`src/rtl/keccak_state_unloader_pkg.sv`:
```
// Shared definitions for the Keccak state unloader: FSM encoding, default geometry,
// and the lane-count helper.
package keccak_state_unloader_pkg;

   typedef enum logic {
      StIdle = 1'b0,
      StSend = 1'b1
   } state_e;

   localparam int unsigned DefaultSize = 1600;
   localparam int unsigned DefaultWord = 64;

   function automatic int unsigned lane_count(input int unsigned size, input int unsigned word);
      return size / word;
   endfunction

endpackage

```
`src/rtl/keccak_state_unloader.sv`:
```
// Captures a full Keccak state in one cycle and drains it as WORD-bit lanes,
// least-significant lane first, over a valid/ready stream.
module keccak_state_unloader
   import keccak_state_unloader_pkg::*;
#(
   parameter int unsigned SIZE = DefaultSize,
   parameter int unsigned WORD = DefaultWord
) (
   input  logic            i_clk,
   input  logic            i_rst_n,
   input  logic [SIZE-1:0] i_v_data,
   input  logic            i_v_load,
   output logic            o_busy,
   output logic [WORD-1:0] o_v_word,
   output logic            o_valid,
   input  logic            i_ready,
   output logic            o_last,
   output logic            o_done
);

   localparam int unsigned NWORDS = lane_count(SIZE, WORD);
   localparam int unsigned CW = (NWORDS > 1) ? $clog2(NWORDS) : 1;
   localparam logic [CW-1:0] LastIdx = CW'(NWORDS - 1);

   state_e          state_q, state_d;
   logic [SIZE-1:0] sreg_q, sreg_d;
   logic [CW-1:0]   cnt_q, cnt_d;
   logic            done_q, done_d;

   always_ff @(posedge i_clk or negedge i_rst_n) begin
      if (!i_rst_n) begin
         state_q <= StIdle;
         sreg_q  <= '0;
         cnt_q   <= '0;
         done_q  <= 1'b0;
      end else begin
         state_q <= state_d;
         sreg_q  <= sreg_d;
         cnt_q   <= cnt_d;
         done_q  <= done_d;
      end
   end

   always_comb begin
      state_d  = state_q;
      sreg_d   = sreg_q;
      cnt_d    = cnt_q;
      done_d   = 1'b0;
      o_busy   = 1'b0;
      o_valid  = 1'b0;
      o_last   = 1'b0;
      o_v_word = '0;
      unique case (state_q)
         StIdle: begin
            if (i_v_load) begin
               sreg_d  = i_v_data;
               cnt_d   = '0;
               state_d = StSend;
            end
         end
         StSend: begin
            o_busy   = 1'b1;
            o_valid  = 1'b1;
            o_v_word = sreg_q[WORD-1:0];
            o_last   = (cnt_q == LastIdx);
            if (i_ready) begin
               if (o_last) begin
                  // Final lane leaves the shift register untouched; o_v_word is gated in IDLE.
                  state_d = StIdle;
                  done_d  = 1'b1;
               end else begin
                  sreg_d = sreg_q >> WORD;
                  cnt_d  = cnt_q + 1'b1;
               end
            end
         end
         default: state_d = StIdle;
      endcase
   end

   assign o_done = done_q;

endmodule

```
`config.mk`:
```
export PLATFORM = ihp-sg13g2
export DESIGN_NAME = keccak_state_unloader
export DESIGN_NICKNAME = d
export VERILOG_FILES = /design/src/rtl/keccak_state_unloader_pkg.sv /design/src/rtl/keccak_state_unloader.sv
export SDC_FILE = /design/constraint.sdc
export NUM_CORES = 2
export LEC_CHECK = 0
export ABC_AREA = 1
export BUFFER_PORTS_ARGS = -buffer_cell sg13g2_buf_2
export CAP_MARGIN = 20
export CELL_PAD_IN_SITES_DETAIL_PLACEMENT = 1
export CELL_PAD_IN_SITES_GLOBAL_PLACEMENT = 1
export CORE_UTILIZATION = 25
export CTS_CLUSTER_SIZE = 7
export DETAILED_ROUTE_END_ITERATION = 12
export PLACE_DENSITY = 0.47
export SETUP_SLACK_MARGIN = 0.2
export SYNTH_ARGS = -nofsm -noshare
export SYNTH_HDL_FRONTEND = slang
export SYNTH_SLANG_ARGS = --single-unit
```
`constraint.sdc`:
```
create_clock -name i_clk -period 2.35 [get_ports i_clk]
set_clock_uncertainty 0.2 [all_clocks]
set_input_delay 0.47 -clock i_clk [delete_from_list [all_inputs] [get_ports i_clk]]
set_output_delay 0.47 -clock i_clk [all_outputs]
set_load 0.005 [all_outputs]
```
Word level (Yosys, flattened, before mapping) --
Cells that the tools add are included.
Word-level totals: bits in read-only memories 0, memory bits (writable) 0, bits of input ports 1604, memories kept 0, output and inout bits 68, word-level logic and storage cells 29, register bits 1607, latch bits 0
Operators by class: shift operators 0, $mul 0, muxes and demuxes 18, $add $sub $neg 1, $lt $le $gt $ge 0, div/mod/pow operators 0, bitwise gates (word level) 1, reductions and logical operators 1, equality and inequality tests 4
Operator list (count):
- two-way mux 1600 bit | 3
- one-hot mux 1600 bit (2 select lines) | 1
- two-way mux 64 bit | 1
- two-way mux 5 bit | 3
- one-hot mux 5 bit (2 select lines) | 1
- two-way mux 1 bit | 8
- inequality test 2 bit (second input constant) | 3
- adder 5 x 1 -> 5 bit (second input constant) | 1
- == test 5 bit (second input constant) | 1
- AND reduction 3 bit | 1
- one-hot mux 1 bit (2 select lines) | 1
- inverter 1 bit | 1

Longest topological paths before layout --
depth after elaboration 4, gate-level depth with buffers 11, gate-level depth less buffers 8

Least setup slack after synthesis --
Ideal clock, no wire load.
path kind input port to flip-flop, start in i_ready, end reg sreg_q[1376], setup slack 0.824 ns, stages on the path 9, setup time 0.123 ns, arrival time 1.203 ns, data required time 2.027 ns, buffers on the path 5, cells stage by stage inv_1 a21oi_2 nor2b_2 buf_16 buf_16 buf_16 buf_16 buf_16 a21oi_2
Between the ends: word-level cells in the longest chain between the ends 2
RTL lines:
- start: declaration | RTL line keccak_state_unloader.sv:16 | input logic i_ready,
- inequality test 2 bit (no line)
- AND reduction 3 bit (no line)
- end signal: assignment | RTL line keccak_state_unloader.sv:38 | sreg_q <= sreg_d;
- end: declaration | RTL line keccak_state_unloader.sv:26 | logic [SIZE-1:0] sreg_q, sreg_d;
No other way between the ends. A chain may end at the register's enable or synchronous reset.

Worst setup path after layout --
start in i_ready, end reg sreg_q[306]
The elaborated chain is that of the path after synthesis.

==> results.md <==
| Item | Reported |
|---|---|
| Outcome | finished, violations left |
| Failing checks | fanout limit |
| Buffers on Ports | 1671 |
| Vias in the first global route | 85.8k |
| Cell leakage power | 24.7 uW |
| First-pass detailed-route iteration total | 5 |
| Net count reported at finish | 14.8k |
| Well-tap cell count | 0 |
| Global-route congestion overflow total | 0 |
| Sequential fraction of the synthesis area | 53.2% |
| Height of the die | 804 microns |
| Post-route ant nets | 0 |
| Pin count of the biggest net entering global routing | 17 |
| Global routing usage on Metal2 | 25.7% |
| Synthesized area per cell | 16.7 sq um |
| Metal2 wire length | 300000 microns |
| Cell taking the most area after synthesis | sg13g2_dfrbpq_1 |
| Routed WL per cell | 43.7 microns |
| Post-route DRC violation count | 0 |
| Delay of the slowest cell on the worst path | 0.36 ns |
| Post-Route Utilization | 34.6% |
| Layer with the highest usage after global routing | Metal2 |
| Synth unique cells | 17 |
| Metal3 track demand over resource | 18.2% |
| Final non-filler cell area | 0.204 sq mm |
| Clock slew at the register clock pins of the worst setup and hold paths | 0.02 ns |
| Cells after synthesis | 8853 |
| Maximum frequency from static timing analysis | 486 MHz |
| Width of the die | 804 microns |
| Synth cell count leaders | sg13g2_dfrbpq_1, sg13g2_o21ai_1, sg13g2_nand2b_1 |
| Cell chosen for the clock root | sg13g2_buf_16 |
| Combinational power share | 18.2% |
| Layout cell share with drive strength beyond 1 | 19.5% |
| Maximum vdd drop | 7350 uV |
| CP max FO | 8 |
| Setup-violating endpoint count in the final report | 0 |
| Rel. slew slack | 82.6% |
| Number of primary I/O pins | 1672 |
| Flip-flop and latch count after synthesis | 1607 |
| Minimum period implied by the final worst setup slack | 2.06 ns |
| Sort of element at the start of the critical path | input pin |
| Startpoint-to-endpoint class of the critical path | in -> reg |
| DR vias | 79.4k |
| Sinks on the clock net | 1607 |
| Most instantiated library cell after synthesis | sg13g2_dfrbpq_1 |
| Hold Vio Cnt, Final | 0 |
| CP cell instances | dlygate4sd3_1 -> buf_2 -> inv_1 -> a21oi_2 -> nor2b_2 -> buf_1 -> buf_8 -> buf_4 -> buf_8 -> buf_1 -> buf_1 -> nor2_1 -> a21oi_1 |
| Global-route wire length before repair | 781000 microns |
| Portion of the clock cycle consumed by the worst path in the final layout | 87.6% |
| Instance count after placement with tap cells included | 11.3k |
| Synth Cell Area | 0.148 sq mm |
| Crit path capture type | flip-flop |
| Fraction of synthesized cell area taken by the top area cell type | 53.2% |
| Overall power after layout | 105000 uW |
| Areal power density over the cells | 513 mW/mm^2 |
| GR Layer Usage Metal4 | 0.251% |
| Number of buffers added by the clock tree synthesis step | 299 |
| Clock insertion delay at the later pin of the skew report | 0.48 ns |
| Data arrival, critical path | 2.20 ns |
| Net count after synthesis | 10.5k |
| Final number of max-transition violations | 0 |
| TritonCTS clock tree | done |
| Unrepaired setup endpoints after global routing | yes |
| Clock Tree Buf Depth | 4 |
| Effective utilization at floorplan | 25.1% |
| Crit-path leading delay family | buffers and inverters |
| CORE AREA | 0.590 sq mm |
| Detailed router's first-iteration violation count | 4614 |
| Max Cap Violations | 0 |
| DP HPWL | 468000 microns |
| WP data required | 2.49 ns |
| Main area contributors after synthesis | sg13g2_dfrbpq_1, sg13g2_o21ai_1, sg13g2_nand2b_1, sg13g2_a21oi_1, sg13g2_nor2_1 |
| Cell with the largest stage delay on the worst path | sg13g2_dlygate4sd3_1 |
| Max-fanout violation count | 4 |
| Switching power share of the total | 25.0% |
| Post-Route WL | 577000 microns |
| Worst path most repeated cell | sg13g2_buf_1 |
| Vias per cell | 6.02 |
| Initial antenna violation count | 122 |
| Metal3 layer wire length in the routed design | 262000 microns |
| Weighted congestion at the end of routability-driven global placement | 0.600 |
| Switching Power | 26100 uW |
| Most instantiated flip-flop cell in the synthesis netlist | sg13g2_dfrbpq_1 |
| Global-route total usage across every layer | 10.9% |
| H-tree lvl count | 6 |
| Buffering stage count on the worst path with inverters included | 9 |
| Cell Area, Placed | 0.164 sq mm |
| Fraction of power consumed by the clock network | 28.7% |
| Final instance count without filler cells | 13.2k |
| Hold Slack | 0.0894 ns |
| Count of standard-cell rows | 203 |
| Transition time at the pin with the least slew margin | 0.437 ns |
| Share of total power in sequential cells | 53.1% |
| Die footprint | 0.646 sq mm |
| Internal Power | 78500 uW |
| Wire length on Metal4 | 11400 microns |
| Class of the tightest hold or removal check | reg -> reg |
| Ys Warns | 1 |
| Layout Area Growth over Synthesis | 38.0% |
-- per-stage QoR --
stage	setup TNS [ns]	worst slack, ns
after floorplan	0	0.824
after detailed placement	-1.22	-0.105
after global routing	0	0.153
after global placement	-0.0185	-0.0185
final	0	0.293
after CTS	0	0.200
-- registers in the layout (all words and copies together) (netlist names) --
name and cells:
state_q 1, sreg_q 1600, cnt_q 5, o_done 1
-- cell families (layout without fill, tap and decap cells) --
group                  count (synthesis)  count (layout)  share of synthesized area, %
AOI/OAI and AO/OA                   3144            3144                          19.9
buffers and inverters                878            5215                          8.82
DFF                                 1607            1607                          53.2
other                                  0               9                             0
and+or+nand+nor                     3224            3224                          18.0
-- what timing repair did --
| action | in CTS | in global routing |
|---|---|---|
| setup buffers | 3 | 8 |
| hold endpoints to repair | 1511 | 29 |
| setup endpoints to repair | 94 | 69 |
| hold buffers | 1511 | 29 |
| gates resized for setup | 16 | 45 |
-- cells in the final DEF (no fill, tap or decap) --
cell type and instances:
sg13g2_a21oi_1 1381, sg13g2_buf_2 1826, sg13g2_nand2b_1 1536, sg13g2_nor2_1 1412
sg13g2_nand2_2 9, sg13g2_buf_1 1275, sg13g2_dfrbpq_2 1, sg13g2_dlygate4sd3_1 1540
sg13g2_inv_4 1, sg13g2_nand3_1 2, sg13g2_inv_1 131, sg13g2_antennanp 9
sg13g2_o21ai_1 1601, sg13g2_nand2_1 130, sg13g2_dfrbpq_1 1606, sg13g2_a21oi_2 162
sg13g2_buf_8 68, sg13g2_nor2_2 132, sg13g2_buf_16 337, sg13g2_inv_2 6
sg13g2_nor2b_2 3, sg13g2_buf_4 31
-- power by group through the flow --
stage / combinational [uW] / sequential (uW) / clock [uW]
2_1_floorplan: 11600 / 52700 / 0
3_3_place_gp: 16900 / 55900 / 0
3_5_place_dp: 17300 / 56000 / 0
4_1_cts: 19100 / 55800 / 30200
5_1_grt: 21400 / 56600 / 31400
6_report: 19000 / 55500 / 30100
-- final cells by class --
class,instances,area (sq um)
fill,41320,386000
sequential,1607,78700
multi-input combinational,6368,56100
timing repair buffer,4752,53600
clock buffer,325,14700
inverter,136,755
antenna,9,49.0
clock inverter,2,12.7
-- tightest hold or removal path, stage by stage (launching register included) --
cell	delay (ns)
sg13g2_dfrbpq_1	0.17
sg13g2_nand2_1	0.04
sg13g2_o21ai_1	0.04
-- metal layers --
| metal | up-vias | share of wire, % |
|---|---|---|
| Metal1 | 39514 | - |
| Metal4 | 238 | 2.0 |
| Metal3 | 1315 | 46 |
| Metal5 | - | 0.47 |
| Metal2 | 38350 | 52 |
-- worst paths after layout --
check	startpoint	end	slack, ns	cells after the start
max in group asynchronous	i_rst_n	sreg_q[1260]	0.95	6
min in group asynchronous	i_rst_n	sreg_q[1462]	0.29	3
worst max register to register	state_q	sreg_q[306]	0.39	12
worst min register to register	sreg_q[1538]	sreg_q[1538]	0.09	2
worst min-delay path	sreg_q[1538]	sreg_q[1538]	0.09	2
worst max-delay path	i_ready	sreg_q[306]	0.29	13
(Power assumes the default switching activity.)
